`config.mk`:
```
export PLATFORM = asap7
export DESIGN_NAME = cipher_ingress
export DESIGN_NICKNAME = d
export VERILOG_FILES = /design/src/rtl/cipher_pkg.sv /design/src/rtl/cipher_ingress_byte_fifo.sv /design/src/rtl/cipher_ingress.sv
export SDC_FILE = /design/constraint.sdc
export NUM_CORES = 1
export LEC_CHECK = 0
export ABC_AREA = 1
export BUFFER_PORTS_ARGS = -buffer_cell BUFx2_ASAP7_75t_R
export CAP_MARGIN = 40
export CORE_MARGIN = 1.5
export CORE_UTILIZATION = 35
export CORNER = BC
export CTS_CLUSTER_SIZE = 14
export DETAILED_ROUTE_END_ITERATION = 7
export PLACE_DENSITY = 0.6
export SLEW_MARGIN = 0
export SYNTH_ARGS = -nofsm -noshare
export SYNTH_HDL_FRONTEND = slang
export SYNTH_HIERARCHICAL = 1
export SYNTH_MINIMUM_KEEP_SIZE = 0
export SYNTH_SLANG_ARGS = --single-unit
```
`constraint.sdc`:
```
# times in ps, capacitances in fF
create_clock -name clk -period 340 [get_ports clk]
set_clock_uncertainty 15 [all_clocks]
set_input_delay 51 -clock clk [delete_from_list [all_inputs] [get_ports clk]]
set_output_delay 51 -clock clk [all_outputs]
set_load 0.5 [all_outputs]
```
`src/rtl/cipher_pkg.sv`:
```
// Shared types and constants for the cipher ingress block.
package cipher_pkg;

  typedef enum logic [1:0] {IDLE, LOAD, RUN} state_e;

  localparam logic [7:0] CIPHER_SEED_INIT = 8'hCD;

  typedef struct packed {
    logic       last;
    logic [7:0] data;
  } fifo_word_t;

endpackage

```
`src/rtl/cipher_ingress_byte_fifo.sv`:
```
// 9-bit synchronous FIFO (byte + last flag); first-word fall-through read port.
module byte_fifo
  import cipher_pkg::*;
#(
  parameter  int DEPTH = 8,
  localparam int AW    = $clog2(DEPTH)
) (
  input  logic        clk,
  input  logic        rst_n,
  input  logic        push_i,
  input  fifo_word_t  wdata_i,
  input  logic        pop_i,
  output fifo_word_t  rdata_o,
  output logic        full_o,
  output logic        empty_o,
  output logic [AW:0] count_o
);

  localparam logic [AW:0] FULL_CNT = (AW+1)'(DEPTH);

  fifo_word_t    mem_q [DEPTH];
  logic [AW-1:0] wptr_q, rptr_q;
  logic [AW:0]   count_q;

  always_ff @(posedge clk) begin
    if (push_i) mem_q[wptr_q] <= wdata_i;
  end

  always_ff @(posedge clk) begin
    if (!rst_n) begin
      wptr_q  <= '0;
      rptr_q  <= '0;
      count_q <= '0;
    end else begin
      if (push_i) wptr_q <= wptr_q + AW'(1);
      if (pop_i)  rptr_q <= rptr_q + AW'(1);
      case ({push_i, pop_i})
        2'b10:   count_q <= count_q + (AW+1)'(1);
        2'b01:   count_q <= count_q - (AW+1)'(1);
        default: count_q <= count_q;
      endcase
    end
  end

  assign rdata_o = mem_q[rptr_q];
  assign full_o  = (count_q == FULL_CNT);
  assign empty_o = (count_q == '0);
  assign count_o = count_q;

endmodule

```
`src/rtl/cipher_ingress.sv`:
```
// Byte-stream feeder for the 8-bit stream cipher: FIFO, per-frame seed loads, tap strobe.
// Define CIPHER_INGRESS_RESEED_EN to reload the seed register at every frame start.
module cipher_ingress
  import cipher_pkg::*;
#(
  parameter int         DEPTH     = 8,
  parameter logic [7:0] SEED_INIT = CIPHER_SEED_INIT
) (
  input  logic       clk,
  input  logic       rst_n,
  input  logic       s_valid,
  output logic       s_ready,
  input  logic [7:0] s_data,
  input  logic       s_last,
  input  logic       cfg_seed_valid,
  output logic       cfg_seed_ready,
  input  logic [7:0] cfg_seed,
  input  logic       m_stall,
  output logic       load_seed,
  output logic [7:0] seed_in,
  output logic       encrypt_en,
  output logic [7:0] data_in,
  output logic       tap_valid,
  output logic       tap_last,
  output logic [7:0] frame_cnt
);

  localparam int AW = $clog2(DEPTH);

`ifdef CIPHER_INGRESS_RESEED_EN
  localparam logic RESEED = 1'b1;
`else
  localparam logic RESEED = 1'b0;
`endif

  state_e      state_q, state_d;
  logic        pending_q, pending_d;
  logic [7:0]  seed_q, seed_d;
  logic        load_q, enc_q, lst_q;
  logic [7:0]  seed_in_q, data_q, frame_q;
  logic [1:0]  tap_vld_q, tap_lst_q;

  logic        push, pop, seed_acc;
  logic        fifo_full, fifo_empty;
  logic [AW:0] fifo_cnt;
  fifo_word_t  wword, rword;

  assign push     = s_valid & ~fifo_full;
  assign wword    = '{last: s_last, data: s_data};
  assign seed_acc = cfg_seed_valid & ~pending_q;

  byte_fifo #(.DEPTH(DEPTH)) u_fifo (
    .clk     (clk),
    .rst_n   (rst_n),
    .push_i  (push),
    .wdata_i (wword),
    .pop_i   (pop),
    .rdata_o (rword),
    .full_o  (fifo_full),
    .empty_o (fifo_empty),
    .count_o (fifo_cnt)
  );

  always_comb begin
    state_d = state_q;
    pop     = 1'b0;
    case (state_q)
      IDLE: if (fifo_cnt != '0) state_d = (pending_q | RESEED) ? LOAD : RUN;
      LOAD: state_d = RUN;
      RUN: begin
        if (!fifo_empty && !m_stall) begin
          pop = 1'b1;
          if (rword.last) state_d = IDLE;
        end
      end
      default: state_d = IDLE;
    endcase
  end

  // A seed accepted during LOAD stays pending so it is applied at the next frame.
  always_comb begin
    seed_d    = seed_acc ? cfg_seed : seed_q;
    pending_d = pending_q;
    if (state_q == LOAD) pending_d = 1'b0;
    if (seed_acc)        pending_d = 1'b1;
  end

  always_ff @(posedge clk) begin
    if (!rst_n) begin
      state_q   <= IDLE;
      pending_q <= 1'b0;
      seed_q    <= SEED_INIT;
      load_q    <= 1'b0;
      seed_in_q <= '0;
      enc_q     <= 1'b0;
      data_q    <= '0;
      lst_q     <= 1'b0;
      tap_vld_q <= '0;
      tap_lst_q <= '0;
      frame_q   <= '0;
    end else begin
      state_q   <= state_d;
      pending_q <= pending_d;
      seed_q    <= seed_d;
      load_q    <= (state_d == LOAD);
      if (state_d == LOAD) seed_in_q <= seed_d;
      enc_q     <= pop;
      if (pop) data_q <= rword.data;
      lst_q     <= pop & rword.last;
      tap_vld_q <= {tap_vld_q[0], enc_q};
      tap_lst_q <= {tap_lst_q[0], lst_q};
      if (pop && rword.last) frame_q <= frame_q + 8'd1;
    end
  end

  assign s_ready        = ~fifo_full;
  assign cfg_seed_ready = ~pending_q;
  assign load_seed      = load_q;
  assign seed_in        = seed_in_q;
  assign encrypt_en     = enc_q;
  assign data_in        = data_q;
  assign tap_valid      = tap_vld_q[1];
  assign tap_last       = tap_lst_q[1];
  assign frame_cnt      = frame_q;

endmodule
```
`asap7_excerpts/config.mk`:
```
# Some lines of asap7/config.mk
# A value set with ?= is a default, which the design's own settings replace.
export DONT_USE_CELLS          = *x1p*_ASAP7* *xp*_ASAP7*
export DONT_USE_CELLS          += SDF* ICG*
export MIN_ROUTING_LAYER       ?= M2
export MIN_CLK_ROUTING_LAYER   ?= M4
export MAX_ROUTING_LAYER       ?= M7
```
`asap7_excerpts/tech.lef`:
```
# Some lines of asap7/lef/asap7_tech_1x_201209.lef
LAYER M1
  TYPE ROUTING ;
  DIRECTION VERTICAL ;
  PITCH 0.036 ;
  WIDTH 0.018 ;
END M1
LAYER M2
  TYPE ROUTING ;
  DIRECTION HORIZONTAL ;
  WIDTH 0.018 ;
  PITCH 0.045 0.036 ;
END M2
LAYER M3
  TYPE ROUTING ;
  DIRECTION VERTICAL ;
  PITCH 0.036 ;
  WIDTH 0.018 ;
END M3
LAYER M4
  TYPE ROUTING ;
  DIRECTION HORIZONTAL ;
  PITCH 0.048 ;
  WIDTH 0.024 ;
END M4
LAYER M5
  TYPE ROUTING ;
  DIRECTION VERTICAL ;
  PITCH 0.048 ;
  WIDTH 0.024 ;
END M5
LAYER M6
  TYPE ROUTING ;
  DIRECTION HORIZONTAL ;
  PITCH 0.064 ;
  WIDTH 0.032 ;
END M6
LAYER M7
  TYPE ROUTING ;
  DIRECTION VERTICAL ;
  PITCH 0.064 ;
  WIDTH 0.032 ;
  TYPE ROUTING ;
  DIRECTION VERTICAL ;
END M7
# Some lines of asap7/lef/asap7sc7p5t_28_R_1x_220121a.lef
SITE asap7sc7p5t
  CLASS CORE ;
  SIZE 0.054 BY 0.270 ;
END asap7sc7p5t
```
`asap7_excerpts/setRC.tcl`:
```
# Some lines of asap7/setRC.tcl
# Resistance in kohm and capacitance in fF, per um of wire. Final timing uses extracted values instead.
set_layer_rc -layer M2 -resistance 4.62311E-02 -capacitance 1.84542E-01
set_layer_rc -layer M3 -resistance 3.63251E-02 -capacitance 1.53955E-01
set_layer_rc -layer M4 -resistance 2.03083E-02 -capacitance 1.89434E-01
set_layer_rc -layer M5 -resistance 1.93005E-02 -capacitance 1.71593E-01
set_layer_rc -layer M6 -resistance 1.18619E-02 -capacitance 1.76146E-01
set_layer_rc -layer M7 -resistance 1.25311E-02 -capacitance 1.47030E-01
set_wire_rc -signal -resistance 3.23151E-02 -capacitance 1.73323E-01
set_wire_rc -clock -resistance 5.13971E-02 -capacitance 1.44549E-01
```
`asap7_excerpts/cells.lib`:
```
/* Excerpt of the cell library that the flow read, with its values unchanged. Cells: for some kinds
   of gate, the type with the most total area after synthesis of the first run. Some cells of the
   worst setup path after synthesis of the first run are included. Some of that path's arcs have
   their delay table, in full. All files have the units and conditions of the first. Everything else
   is left out. */
/* asap7/lib/NLDM/asap7sc7p5t_AO_RVT_FF_nldm_211120.lib.gz */
library (asap7sc7p5t_AO_RVT_FF_nldm_211120) {
  delay_model : table_lookup;
  capacitive_load_unit (1,ff);
  leakage_power_unit : "1pW";
  time_unit : "1ps";
  voltage_unit : "1V";
  nom_temperature : 0;
  nom_voltage : 0.77;
  operating_conditions (PVT_0P77V_0C) {
    process : 1;
    temperature : 0;
    voltage : 0.77;
  }
  cell (AO21x1_ASAP7_75t_R) {
    area : 0.08748;
    leakage_power () {
      value : 82.0151;
    }
    pin (Y) {
      direction : output;
      function : "(A1 * A2) + (B)";
      max_capacitance : 46.08;
    }
    pin (A1) {
      direction : input;
      capacitance : 0.620008;
      rise_capacitance : 0.620008;
      fall_capacitance : 0.611597;
    }
    pin (A2) {
      direction : input;
      capacitance : 0.634173;
      rise_capacitance : 0.634173;
      fall_capacitance : 0.634001;
    }
    pin (B) {
      direction : input;
      capacitance : 0.634463;
      rise_capacitance : 0.626818;
      fall_capacitance : 0.634463;
    }
  }
}
/* asap7/lib/NLDM/asap7sc7p5t_OA_RVT_FF_nldm_211120.lib.gz */
library (asap7sc7p5t_OA_RVT_FF_nldm_211120) {
  lu_table_template (delay_template_7x7_x1) {
    variable_1 : input_net_transition;
    variable_2 : total_output_net_capacitance;
  }
  cell (OAI21x1_ASAP7_75t_R) {
    area : 0.11664;
    leakage_power () {
      value : 91.5746;
    }
    pin (Y) {
      direction : output;
      function : "(!A1 * !A2) + (!B)";
      max_capacitance : 46.08;
      timing () {
        related_pin : "A1";
        timing_sense : negative_unate;
        timing_type : combinational;
        cell_rise (delay_template_7x7_x1) {
          index_1 ("5, 10, 20, 40, 80, 160, 320");
          index_2 ("0.72, 1.44, 2.88, 5.76, 11.52, 23.04, 46.08");
          values ( \
            "7.6241, 9.54004, 13.247, 20.5936, 35.1885, 64.3767, 122.719", \
            "9.12952, 11.0154, 14.7337, 22.0504, 36.7651, 65.9289, 124.215", \
            "11.6419, 13.9745, 17.9575, 25.3339, 39.8842, 68.9281, 127.262", \
            "15.0582, 18.0923, 23.2044, 31.831, 46.4458, 75.3441, 133.735", \
            "19.9028, 23.8258, 30.5066, 41.588, 58.9753, 88.3953, 146.111", \
            "27.3357, 32.2726, 40.6349, 55.1452, 78.124, 113.971, 172.629", \
            "39.0794, 45.3435, 56.0742, 74.0835, 104.022, 150.002, 223.298" \
          );
        }
      }
    }
    pin (A1) {
      direction : input;
      capacitance : 1.23921;
      rise_capacitance : 1.23921;
      fall_capacitance : 1.22492;
    }
    pin (A2) {
      direction : input;
      capacitance : 1.07892;
      rise_capacitance : 1.07761;
      fall_capacitance : 1.07892;
    }
    pin (B) {
      direction : input;
      capacitance : 1.37889;
      rise_capacitance : 1.37827;
      fall_capacitance : 1.37889;
    }
  }
}
/* asap7/lib/NLDM/asap7sc7p5t_SIMPLE_RVT_FF_nldm_211120.lib.gz */
library (asap7sc7p5t_SIMPLE_RVT_FF_nldm_250407) {
  lu_table_template (delay_template_7x7) {
    variable_1 : input_net_transition;
    variable_2 : total_output_net_capacitance;
  }
  cell (NAND2x1_ASAP7_75t_R) {
    area : 0.08748;
    pin (Y) {
      direction : output;
      function : "(!A) + (!B)";
      max_capacitance : 46.08;
      timing () {
        related_pin : "A";
        timing_sense : negative_unate;
        timing_type : combinational;
        cell_rise (delay_template_7x7) {
          index_1 ("5, 10, 20, 40, 80, 160, 320");
          index_2 ("0.72, 1.44, 2.88, 5.76, 11.52, 23.04, 46.08");
          values ( \
            "7.75494, 9.7572, 13.6493, 21.2951, 36.4812, 66.7706, 127.311", \
            "9.39398, 11.4082, 15.3268, 23.0008, 38.2052, 68.507, 129.047", \
            "12.2943, 14.6909, 18.764, 26.4519, 41.6977, 72.0438, 132.584", \
            "16.4925, 19.5726, 24.8797, 33.49, 48.736, 79.0879, 139.679", \
            "22.6271, 26.6672, 33.6571, 44.9163, 62.784, 93.2773, 153.858", \
            "31.9254, 37.2873, 46.4897, 61.2265, 84.8613, 121.191, 182.38", \
            "47.13, 54.009, 65.6682, 85.2453, 116.418, 164.373, 238.201" \
          );
        }
      }
    }
    pin (A) {
      direction : input;
      capacitance : 1.07898;
      rise_capacitance : 1.07898;
      fall_capacitance : 1.04531;
    }
    pin (B) {
      direction : input;
      capacitance : 1.08055;
      rise_capacitance : 1.07894;
      fall_capacitance : 1.08055;
    }
  }
  cell (NOR2x1_ASAP7_75t_R) {
    area : 0.08748;
    cell_leakage_power : 45.8729;
    leakage_power () {
      value : 45.8729;
    }
    pin (Y) {
      direction : output;
      function : "(!A * !B)";
      max_capacitance : 46.08;
    }
    pin (A) {
      direction : input;
      capacitance : 1.08944;
      rise_capacitance : 1.05275;
      fall_capacitance : 1.08944;
    }
    pin (B) {
      direction : input;
      capacitance : 1.10419;
      rise_capacitance : 1.10419;
      fall_capacitance : 1.10223;
    }
  }
}
/* asap7/lib/NLDM/asap7sc7p5t_SEQ_RVT_FF_nldm_220123.lib */
library (asap7sc7p5t_SEQ_RVT_FF_nldm_220123) {
  cell (DFFHQNx1_ASAP7_75t_R) {
    area : 0.2916;
    leakage_power () {
      value : 150.698;
    }
    pin (QN) {
      direction : output;
      function : "IQN";
      max_capacitance : 46.08;
    }
    pin (CLK) {
      direction : input;
      capacitance : 0.52201;
      rise_capacitance : 0.517449;
      fall_capacitance : 0.52201;
    }
    pin (D) {
      direction : input;
      capacitance : 0.62135;
      rise_capacitance : 0.62135;
      fall_capacitance : 0.619256;
    }
    ff (IQN,IQNN) {
      clocked_on : "CLK";
      next_state : "!D";
    }
  }
}
```
# Use of the excerpt's cells after synthesis of the first run
[synth_cell_usage] lib_cell="DFFHQNx1" n=126 area_um2=36.742
[synth_cell_usage] lib_cell="OAI21x1" n=65 area_um2=7.582
[synth_cell_usage] lib_cell="NOR2x1" n=81 area_um2=7.086
[synth_cell_usage] lib_cell="AO21x1" n=60 area_um2=5.249
[synth_cell_usage] lib_cell="NAND2x1" n=57 area_um2=4.986
[synth_cell_usage] lib_cell="other types (25)" n=250 area_um2=24.815
[synth_cell_usage] lib_cell="total" n=639 area_um2=86.459

# Cell delays on the worst setup path before layout of the first run
# OpenSTA, ideal clock, no wires.
[synth_launch] kind="register to register" launch_clock_arrival_ps=0.0
[synth_arcs] lib_cell="DFFHQNx1" pins="CLK -> QN" edge_in_out="rise -> rise" input_slew_ps=0.0 output_load_fF=0.58 arc_delay_ps=31.5 out_arrival_ps=31.5
[synth_arcs] lib_cell="BUFx2" pins="A -> Y" edge_in_out="rise -> rise" input_slew_ps=11.7 output_load_fF=5.90 arc_delay_ps=21.4 out_arrival_ps=52.9
[synth_arcs] lib_cell="NAND3x1" pins="B -> Y" edge_in_out="rise -> fall" input_slew_ps=20.4 output_load_fF=3.31 arc_delay_ps=14.7 out_arrival_ps=67.7
[synth_arcs] lib_cell="NOR2x1" pins="B -> Y" edge_in_out="fall -> rise" input_slew_ps=23.4 output_load_fF=1.10 arc_delay_ps=11.1 out_arrival_ps=78.7
[synth_arcs] lib_cell="NOR2x1" pins="B -> Y" edge_in_out="rise -> fall" input_slew_ps=14.3 output_load_fF=6.78 arc_delay_ps=23.1 out_arrival_ps=101.8
[synth_arcs] lib_cell="NAND2x2" pins="A -> Y" edge_in_out="fall -> rise" input_slew_ps=37.4 output_load_fF=7.94 arc_delay_ps=27.3 out_arrival_ps=129.2
[synth_arcs] lib_cell="INVx3" pins="A -> Y" edge_in_out="rise -> fall" input_slew_ps=34.4 output_load_fF=9.27 arc_delay_ps=17.8 out_arrival_ps=147.0
[synth_arcs] lib_cell="NAND2x1" pins="A -> Y" edge_in_out="fall -> rise" input_slew_ps=22.6 output_load_fF=3.57 arc_delay_ps=21.5 out_arrival_ps=168.4
[synth_arcs] lib_cell="INVx1" pins="A -> Y" edge_in_out="rise -> fall" input_slew_ps=28.6 output_load_fF=2.75 arc_delay_ps=15.8 out_arrival_ps=184.2
[synth_arcs] lib_cell="FAx1" pins="CI -> CON" edge_in_out="fall -> rise" input_slew_ps=19.7 output_load_fF=1.63 arc_delay_ps=22.8 out_arrival_ps=207.0
[synth_arcs] lib_cell="NOR2x1" pins="A -> Y" edge_in_out="rise -> fall" input_slew_ps=35.7 output_load_fF=2.58 arc_delay_ps=19.8 out_arrival_ps=226.8
[synth_arcs] lib_cell="OAI21x1" pins="A1 -> Y" edge_in_out="fall -> rise" input_slew_ps=23.0 output_load_fF=1.08 arc_delay_ps=13.4 out_arrival_ps=240.2
[synth_arcs] lib_cell="NAND2x1" pins="B -> Y" edge_in_out="rise -> fall" input_slew_ps=16.0 output_load_fF=1.10 arc_delay_ps=8.2 out_arrival_ps=248.4
[synth_arcs] lib_cell="NOR2x1" pins="B -> Y" edge_in_out="fall -> rise" input_slew_ps=10.4 output_load_fF=0.62 arc_delay_ps=7.1 out_arrival_ps=255.5
[synth_capture] t_arrival_ps=255.5 required_ps=309.7 slack_ps=54.2

==> results of run 1 <==
==> routing by layer <==
metal	GRT usage, %	share of wire (%)
M6	0	0
M4	1.92	5.6
M7	0	0
M3	11.2	49
M2	12.9	44
M5	1.13	1.5
==> state kept, by name, summed over array words and instances, names as in the netlist, named ones only <==
signal / cells
u_fifo/rptr_q: 3
tap_lst_q: 2
seed_in: 8
u_fifo/wptr_q: 3
lst_q: 1
u_fifo/count_o: 4
frame_cnt: 8
encrypt_en: 1
u_fifo/mem_q: 72
seed_q: 8
tap_vld_q: 2
data_in: 8
state_q: 2
pending_q: 1
==> cell usage in the layout, fill, tap and decap left out, types with 2 or more instances in the layout <==
| cell | netlist | routed |
|---|---|---|
| DFFHQNx1 | 126 | 126 |
| INVx3 | 3 | 6 |
| INVx1 | 49 | 49 |
| AND2x2 | 34 | 34 |
| AND3x1 | 17 | 17 |
| INVx5 | 1 | 6 |
| OAI21x1 | 65 | 65 |
| INVx4 | 2 | 2 |
| NAND3x1 | 2 | 2 |
| NOR2x1 | 81 | 81 |
| NOR2x2 | 8 | 8 |
| BUFx10 | 0 | 16 |
| NAND2x2 | 6 | 6 |
| AO21x1 | 60 | 60 |
| AOI21x1 | 28 | 28 |
| AND2x4 | 2 | 2 |
| OA21x2 | 24 | 24 |
| NOR3x1 | 3 | 3 |
| BUFx2 | 19 | 62 |
| BUFx12 | 0 | 3 |
| OR4x1 | 2 | 2 |
| NAND2x1 | 57 | 57 |
| OR2x2 | 5 | 5 |
| AOI211x1 | 19 | 19 |
| BUFx3 | 6 | 11 |
==> repair_timing <==
item / in CTS / in global routing
endpoints found under the hold margin: 18 / 1
hold buffers: 8 / 1
setup buffers: 0 / 0
resized for setup: 0 / 0
==> power groups by stage <==
| stage | clock network (uW) | logic, uW | registers [uW] |
|---|---|---|---|
| 5_1_grt | 681 | 309 | 781 |
| 3_5_place_dp | 0 | 291 | 794 |
| 2_1_floorplan | 0 | 268 | 786 |
| 3_3_place_gp | 0 | 287 | 791 |
| 4_1_cts | 661 | 294 | 776 |
| 6_report | 653 | 292 | 776 |
==> logic make-up after synthesis <==
| logic type | Yosys count |
|---|---|
| DFF | 126 |
| buffers and inverters | 97 |
| and+or+nand+nor | 218 |
| adders and majority gates | 1 |
| AOI/OAI and AO/OA | 197 |
==> worst max-delay path, delay by kind of cell (launching register included) <==
kind,cells,cell delay [ps]
buffers and inverters,2,37
adder cells (fa/ha/maj),1,25
AO/OA/AOI/OAI,1,14
flip-flops,1,55
AND/OR/NAND/NOR,8,146
==> worst max-delay path by stage <==
| stage | from | end | slack (ps) | cells past startpoint |
|---|---|---|---|---|
| 6_report | u_fifo/count_o[2]$_SDFFE_PN0P_ | u_fifo/count_o[2]$_SDFFE_PN0P_ | 38 | 12 |
| 5_1_grt | u_fifo/count_o[2]$_SDFFE_PN0P_ | u_fifo/count_o[2]$_SDFFE_PN0P_ | 23 | 12 |
| 4_1_cts | u_fifo/count_o[2]$_SDFFE_PN0P_ | u_fifo/count_o[2]$_SDFFE_PN0P_ | 36 | 12 |
| 3_5_place_dp | u_fifo/count_o[2]$_SDFFE_PN0P_ | u_fifo/count_o[2]$_SDFFE_PN0P_ | 32 | 12 |
| 3_3_place_gp | u_fifo/count_o[2]$_SDFFE_PN0P_ | u_fifo/count_o[2]$_SDFFE_PN0P_ | 38 | 12 |
| 2_1_floorplan | u_fifo/count_o[2]$_SDFFE_PN0P_ | u_fifo/count_o[2]$_SDFFE_PN0P_ | 54 | 13 |
==> layout make-up <==
| cell class | instances | share of cell area [%] |
|---|---|---|
| clock inverter | 9 | 1.09 |
| inverter | 56 | 2.79 |
| tap | 114 | 3.44 |
| multi-input combinational | 416 | 44.3 |
| sequential | 126 | 38.0 |
| timing repair buffer | 71 | 5.53 |
| clock buffer | 23 | 4.82 |
==> through the flow <==
stage,cell area [um^2],hold slack [ps],utilization (%),cells
finish,96.6,7.00,40.1,815
floorplan,86.5,17.8,-,639
global route,96.6,3.37,40.1,815
CTS,96.5,0.476,40.0,814
global placement,90.2,18.0,37.4,774
detailed placement,90.2,18.0,37.4,774
==> impl_metrics.csv, run 1 <==
group,metric,value,unit
synthesis,yosys_most_used_dff,"DFFHQNx1",
sta,final-setup-viol-count,0,
run_status,status,"complete, no violations",
synthesis,synth_seq_cells,126,
worst_setup_path,critPathMaxStageDelay,55,ps
sta,slew_headroom,64.4,%
worst_setup_path,regToRegEndpoint,"u_fifo/count_o[2]$_SDFFE_PN0P_",
routing,dr_wl_m4,86,um
die,core_area,241,um^2
worst_setup_path,rrSetupSlack,38,ps
clock_tree,cts_root_buffer,"BUFx4",
final_layout,multi_input_area,42.8,um^2
worst_setup_path,worst_path_most_repeated_cell,"NOR2x1",
synthesis,synth_compound_area_share,25.4,%
worst_setup_path,ff2ff_path_depth,12,
clock_tree,htreeDepth,4,
routing,routed_wl,1.53,mm
worst_setup_path,required,379,ps
synthesis,yosys.area_share.adder,0.236,%
synthesis,ys_async_sr_fraction,0,%
final_layout,layout-drive-gt1-share,27.2,%
power,clkPwrFrac,38.0,%
clock_tree,cts_tree,"built",
grt,grt_start_max_net_pins,37,
sta,finalHoldViolations,0,
worst_setup_path,crit_fanout,13,
sta,rsz0062_at_grt,"no",
placed_design,post-dp-hpwl,1.09,mm
final_layout,num_antenna_cells,0,
die,die_w,18.7,um
worst_hold_path,min_from,"cfg_seed[6]",
die,start_util,35.9,%
synthesis,syn_area_per_cell,0.135,um^2
worst_hold_path,hold_path.class,"in2reg",
power,sequentialPowerShare,45.1,%
synthesis,yosysSeqAreaShare,42.5,%
power,p_total,1720,uW
synthesis,synth-warning-count,33,
job,cap_violations,0,
synthesis,yosys.area.top_type,"DFFHQNx1",
final_layout,syn_to_final_growth,11.7,%
sta,report.final.slew_viol_count,0,
grt,grt_pass1_wl,2.52,mm
clock_tree,clockBufferDepth,2,
synthesis,synth_comb_area_leader,"compound AO/OA/AOI/OAI gates",
routing,ant_nets,0,
clock_tree,clk_latency,62,ps
routing,vias_per_cell,6.42,
sta,setup_ws,37.6,ps
worst_setup_path,arrival,341,ps
sta,max_freq,3310,MHz
synthesis,yosys.area_share.simple,23.8,%
synthesis,synth.area.top_cells,"DFFHQNx1, OAI21x1, NOR2x1, AO21x1, NAND2x1",
final_layout,nNetsFinal,711,
routing,avgRoutedWirePerCell,1.88,um
placed_design,place_ws,31.8,ps
die,rows,57,
worst_hold_path,hold_depth,4,
power,p_comb_share,17.0,%
die,io_pins,52,
clock_tree,path_clk_slew,12,ps
worst_setup_path,crit_path_end_kind,"flop",
power,power.density,17800,nW/um^2
routing,wl_m2,677,um
synthesis,synth_top_area_share,42.5,%
sta,finalCritPeriodShare,88.9,%
grt,grt_pass1_vias,5254,
power,ir_worst_vdd,5.22,mV
worst_hold_path,holdPathEnd,"seed_in[6]$_SDFFE_PN0P_",
sta,layout_min_cycle_time,302,ps
sta,setup_tns,0,ps
routing,drt_iter0_drc,57,
power,p_switching,470,uW
routing,detail_route.first_pass.iterations,2,
worst_setup_path,critical_path_class,"reg2reg",
synthesis,syn_nets,662,
synthesis,syn-instance-count,639,
synthesis,synthXorXnorAreaFrac,0,%
die,die-area,350,um^2
grt,grt.overflow.total,0,
final_layout,seq_area,36.7,um^2
power,p_int,1250,uW
sta,tightestPinTransition,114,ps
routing,routed-wl-m3,746,um
worst_setup_path,crit_chain,"NAND3x1, NOR2x1, NOR2x1, NAND2x2, INVx3, NAND2x1, INVx1, FAx1, NOR2x1, OAI21x1, NAND2x1, NOR2x1",
power,p_leak,0.0588,uW
worst_setup_path,r2r_start,"u_fifo/count_o[2]$_SDFFE_PN0P_",
worst_setup_path,crit_slowest_cell,"DFFHQNx1",
final_layout,n_fill_cell,1087,
clock_tree,cts.sinks,126,
synthesis,synth_cell_types,30,
grt,track_usage,5.58,%
placed_design,gp_congestion,0.543,
die,chipHeight,18.7,um
placed_design,io_buffers,51,
routing,vias,5235,
synthesis,yosysMostFrequentCell,"DFFHQNx1",
synthesis,syn_area,86.5,um^2
worst_setup_path,setup.worst_path.start_class,"flop",
synthesis,ys_top_cells_by_count,"DFFHQNx1, NOR2x1, OAI21x1",
power,netSwitchingFraction,27.3,%
routing,drc,0,
clock_tree,cts_buffers,17,
Note: power is estimated with default switching activity, not from simulation.
==> inputs of run 2 (changes only) <==
- GPL_TIMING_DRIVEN: unset -> 0
- RECOVER_POWER: unset -> 25
==> impl_metrics.csv, run 2 (same netlist as run 1, synthesis figures left out) <==
group,metric,value,unit
final_layout,fin_cells,832,
final_layout,layout-drive-gt1-share,28.8,%
grt,track_usage,5.98,%
worst_setup_path,crit_fanout,13,
sta,slew_headroom,71.8,%
job,cap_violations,0,
final_layout,nNetsFinal,728,
routing,drc,0,
clock_tree,clockBufferDepth,2,
final_layout,largest_register_ffs,72,
routing,vias,5365,
clock_tree,cts.sinks,126,
clock_tree,cts-resized-gates,0,
die,die-area,350,um^2
final_layout,syn_to_final_growth,15.0,%
sta,layout_min_cycle_time,305,ps
worst_setup_path,critical_path_class,"reg2reg",
die,rows,57,
sta,finalCritPeriodShare,89.8,%
sta,report.final.slew_viol_count,0,
routing,ant_nets,0,
clock_tree,cts_setup_buffers,0,
die,die_w,18.7,um
die,start_util,35.9,%
power,netSwitchingFraction,26.6,%
worst_setup_path,required,380,ps
routing,detail_route.first_pass.iterations,3,
routing,routed_wl,1.66,mm
grt,grt_pass1_wl,2.65,mm
sta,final-setup-viol-count,0,
sta,setup_tns,0,ps
sta,max_freq,3280,MHz
final_layout,final_cell_mix,"DFFHQNx1, NOR2x1, BUFx2",
routing,drt_iter0_drc,48,
clock_tree,path_clk_slew,12,ps
clock_tree,cts_tree,"built",
power,power.density,18200,nW/um^2
power,p_comb_share,16.9,%
clock_tree,clk_latency,62,ps
sta,rsz0062_at_grt,"no",
grt,grt_start_max_net_pins,17,
placed_design,post-dp-hpwl,1.25,mm
worst_setup_path,crit_path_end_kind,"flop",
final_layout,max_flop_register,"u_fifo/mem_q",
sta,finalHoldViolations,0,
final_layout,n_fill_cell,1118,
power,p_leak,0.0623,uW
clock_tree,cts_root_buffer,"BUFx4",
worst_setup_path,arrival,345,ps
die,chipHeight,18.7,um
power,sequentialPowerShare,42.8,%
clock_tree,hold_buffers,3,
grt,grt_pass1_vias,5103,
final_layout,final_common_cell,"DFFHQNx1",
placed_design,gp_congestion,0.553,
power,ir_worst_vdd,6.66,mV
placed_design,placed_cells,795,
final_layout,num_antenna_cells,0,
die,io_pins,52,
worst_hold_path,hold_path.class,"in2reg",
sta,tightestPinTransition,90.1,ps
grt,grt.overflow.total,0,
clock_tree,cts_buffers,17,
die,core_area,241,um^2
placed_design,place_area,92.8,um^2
final_layout,multi_input_area,42.7,um^2
final_layout,postLayoutCoreUtil,41.2,%
final_layout,seq_area,36.7,um^2
power,p_switching,481,uW
routing,avgRoutedWirePerCell,2.00,um
run_status,status,"complete, no violations",
worst_setup_path,setup.worst_path.start_class,"flop",
clock_tree,htreeDepth,4,
power,p_int,1330,uW
final_layout,fin_area,99.4,um^2
placed_design,io_buffers,42,
routing,vias_per_cell,6.45,
power,clkPwrFrac,40.3,%
## run 2: changes by cell type in the layout (fill, tap and decap cells not counted), sizes merged
cell,change
INV,-2
BUF,+19
## run 2: power by group through the flow
stage / Clock [uW] / Combinational [uW] / Sequential, uW
finish: 728 / 306 / 775
global route: 753 / 323 / 781
CTS: 735 / 310 / 776
detailed placement: 0 / 308 / 794
global placement: 0 / 304 / 791
floorplan: 0 / 268 / 786
## run 2: area by class of cell
cell class,count,share of cell area (%)
multi-input cells,416,42.9
flip-flops and latches,126,37.0
clock buffers,25,5.57
plain buffers,41,4.18
repair buffers,47,3.45
well taps,114,3.34
inverters,56,2.71
clock inverters,7,0.865
## run 2: through the flow
stage | power (uW) | setup slack (ps) | hold WS (ps)
after floorplan | 1050 | 54.2 | 17.8
after global placement | 1100 | 32.9 | 18.1
after detailed placement | 1100 | 28.6 | 18.4
after CTS | 1820 | 33.5 | 0.277
after global routing | 1860 | 19.0 | 0.117
final | 1810 | 34.7 | 2.67
## run 2: final timing paths
check                                 start                              to  depth (start not counted)  slack [ps]
max          u_fifo/count_o[2]$_SDFFE_PN0P_  u_fifo/count_o[2]$_SDFFE_PN0P_                         13          35
min                               s_data[2]    u_fifo/mem_q[6][2]$_DFFE_PP_                          2           3
max reg2reg  u_fifo/count_o[2]$_SDFFE_PN0P_  u_fifo/count_o[2]$_SDFFE_PN0P_                         13          35
min reg2reg                lst_q$_SDFF_PN0_         tap_lst_q[0]$_SDFF_PN0_                          1          18
## run 2: metal layers
layer | wire length [um] | vias up | track usage (%) | share of wire [%]
M1 | - | 2203 | - | -
M2 | 728 | 2908 | 14.7 | 44
M3 | 775 | 224 | 11.2 | 47
M4 | 126 | 30 | 1.98 | 7.6
M5 | 30 | 0 | 1.44 | 1.8
M6 | 0 | 0 | 0 | 0
M7 | 0 | - | 0 | 0
## run 2: critical path, cell delays in order, from the launching register on
cell and delay, ps:
DFFHQNx1 35, BUFx2 22, NAND3x1 16, NOR2x1 12, NOR2x1 24, NAND2x2 31
INVx3 21, NAND2x1 25, INVx1 17, FAx1 25, NOR2x1 21, OAI21x1 14
NAND2x1 8, NOR2x1 8
==> inputs of run 3 (changes only) <==
- ABC_AREA: 1 -> unset
- SETUP_SLACK_MARGIN: unset -> 40.0
==> impl_metrics.csv, run 3 <==
group,metric,value,unit
run_status,status,"complete, no violations",
final_layout,multi_input_area,37.6,um^2
routing,routed_wl,1.71,mm
final_layout,postLayoutCoreUtil,41.3,%
sta,final-setup-viol-count,0,
power,netSwitchingFraction,25.8,%
final_layout,seq_area,36.7,um^2
clock_tree,clockBufferDepth,2,
worst_setup_path,required,379,ps
sta,slew_headroom,77.2,%
power,power.density,19500,nW/um^2
worst_setup_path,setup.worst_path.start_class,"flop",
sta,report.final.slew_viol_count,0,
grt,grt_pass1_vias,5142,
clock_tree,clk_latency,62,ps
synthesis,syn_nets,655,
synthesis,ys_async_sr_fraction,0,%
clock_tree,cts-resized-gates,0,
synthesis,synth_top_area_share,44.3,%
clock_tree,cts_tree,"built",
power,p_comb_share,22.1,%
sta,layout_min_cycle_time,290,ps
worst_setup_path,crit_fanout,15,
die,die_w,18.4,um
worst_setup_path,arrival,328,ps
worst_hold_path,hold_path.class,"in2reg",
power,p_switching,482,uW
power,p_int,1390,uW
clock_tree,htreeDepth,4,
routing,ant_nets,0,
synthesis,synth_cell_types,35,
grt,grt_pass1_wl,2.65,mm
routing,routed-wl-m3,789,um
synthesis,ys_top_cells_by_count,"DFFHQNx1, AO21x1, INVx1",
clock_tree,cts.sinks,126,
sta,finalCritPeriodShare,85.2,%
die,io_pins,52,
synthesis,syn_area,83.0,um^2
synthesis,yosys.area.top_type,"DFFHQNx1",
final_layout,largest_register_ffs,72,
final_layout,num_antenna_cells,0,
die,chipHeight,18.4,um
routing,wl_m2,780,um
die,core_area,232,um^2
power,sequentialPowerShare,43.8,%
worst_setup_path,critPathMaxStageDelay,48,ps
sta,setup_tns,0,ps
sta,tightestPinTransition,73.0,ps
routing,top_layer,"M5",
worst_setup_path,crit_chain,"AND4x1, OR2x2, OR3x4, INVx1, BUFx4f, AND2x2, FAx1, INVx1, OR3x1, AND3x1, OA21x2",
clock_tree,cts_buffers,17,
final_layout,max_flop_register,"u_fifo/mem_q",
die,rows,56,
routing,vias,5533,
routing,avgRoutedWirePerCell,2.05,um
sta,timing.hold.ws,2.19,ps
grt,grt_start_max_net_pins,17,
grt,track_usage,6.09,%
final_layout,nNetsFinal,732,
clock_tree,path_clk_slew,11,ps
synthesis,yosysSeqAreaShare,44.3,%
sta,max_freq,3450,MHz
routing,drt_iter0_drc,85,
synthesis,yosys_most_used_dff,"DFFHQNx1",
die,start_util,35.8,%
routing,dr_wl_m4,118,um
sta,finalHoldViolations,0,
job,cap_violations,0,
die,die-area,339,um^2
synthesis,syn_area_per_cell,0.131,um^2
routing,drc,0,
synthesis,syn-instance-count,632,
routing,detail_route.first_pass.iterations,3,
worst_setup_path,worst_path_most_repeated_cell,"INVx1",
power,ir_worst_vdd,4.64,mV
power,p_leak,0.0666,uW
worst_setup_path,critical_path_class,"reg2reg",
grt,grt.overflow.total,0,
synthesis,yosysMostFrequentCell,"DFFHQNx1",
power,p_total,1870,uW
synthesis,synth.area.top_cells,"DFFHQNx1, AO21x1, OA211x2, NAND2x1, NOR2x1",
sta,rsz0062_at_grt,"no",
final_layout,layout-drive-gt1-share,36.8,%
synthesis,synth_seq_cells,126,
routing,vias_per_cell,6.63,
power,clkPwrFrac,34.1,%
placed_design,gp_congestion,0.562,
final_layout,final_cell_mix,"DFFHQNx1, BUFx2, AO21x1",
synthesis,synth-warning-count,33,
clock_tree,cts_root_buffer,"BUFx4",
placed_design,io_buffers,51,
worst_setup_path,crit_path_end_kind,"flop",
final_layout,n_fill_cell,1113,
worst_setup_path,crit_slowest_cell,"DFFHQNx1",
final_layout,final_common_cell,"DFFHQNx1",
final_layout,syn_to_final_growth,15.3,%
placed_design,post-dp-hpwl,1.25,mm
==> run 3: cell types whose count changed after synthesis, moves of 24 or more <==
| cell | previous run | this run |
|---|---|---|
| NOR2x1 | 81 | 52 |
| OA211x2 | 0 | 48 |
| AOI21x1 | 28 | 4 |
| OAI21x1 | 65 | 13 |
==> run 3: power groups by stage <==
| stage | Clock (uW) | Sequential, uW | Combinational, uW |
|---|---|---|---|
| final | 636 | 818 | 413 |
| after global routing | 661 | 822 | 433 |
| after CTS | 642 | 818 | 413 |
| after detailed placement | 0 | 834 | 410 |
| after global placement | 0 | 833 | 407 |
| after floorplan | 0 | 826 | 353 |
==> run 3: area by class of cell <==
type,instances,area share (%)
Sequential cell,126,38.4
Tap cell,112,3.41
Inverter,75,3.50
Timing Repair Buffer,58,4.42
Clock buffer,30,5.45
Multi-Input combinational cell,389,39.3
Buffer,42,5.41
Clock inverter,2,0.152
==> run 3: layer usage <==
metal / vias up / track usage (%)
M6: 0 / 0
M4: 21 / 1.92
M7: - / 0
M2: 3011 / 15.2
M5: 0 / 1.32
M1: 2253 / -
M3: 248 / 11.3
==> run 3: kinds of logic after synthesis <==
family	count (synthesis)	share of synthesized area, %
AND/OR/NAND/NOR	208	22.8
AO/OA/AOI/OAI	174	21.2
flip-flops	126	44.3
buffers and inverters	117	10.4
XOR/XNOR	6	1.16
adder cells (fa/ha/maj)	1	0.246
==> run 3: metrics by stage <==
step           instances  cell area [um^2]  worst slack, ps
3_3_place_gp         795              90.0             54.3
2_1_floorplan        632              83.0             67.5
4_1_cts              829              95.5             54.4
5_1_grt              834              95.7             45.5
6_report             834              95.7             50.4
3_5_place_dp         795              90.0             49.6
==> run 3: critical path, delay by kind of cell (launching register included) <==
kind	cells	cell delay, ps
AO/OA/AOI/OAI	1	16
adder cells (fa/ha/maj)	1	16
buffers and inverters	3	46
flip-flops	1	48
AND/OR/NAND/NOR	6	135
==> run 3: worst paths after layout <==
| kind | end | from | slack, ps | depth (start not counted) |
|---|---|---|---|---|
| worst max register to register | u_fifo/count_o[2]$_SDFFE_PN0P_ | u_fifo/count_o[1]$_SDFFE_PN0P_ | 50 | 11 |
| worst min register to register | tap_lst_q[1]$_SDFF_PN0_ | tap_lst_q[0]$_SDFF_PN0_ | 16 | 1 |
| worst min-delay path | u_fifo/mem_q[3][8]$_DFFE_PP_ | s_last | 2 | 2 |
| worst max-delay path | u_fifo/count_o[2]$_SDFFE_PN0P_ | u_fifo/count_o[1]$_SDFFE_PN0P_ | 50 | 11 |
==> run 3: repair_timing <==
action,CTS,global route
hold endpoints to repair,6,14
setup buffers,0,0
hold buffers,2,5
endpoints found under the setup margin,0,0
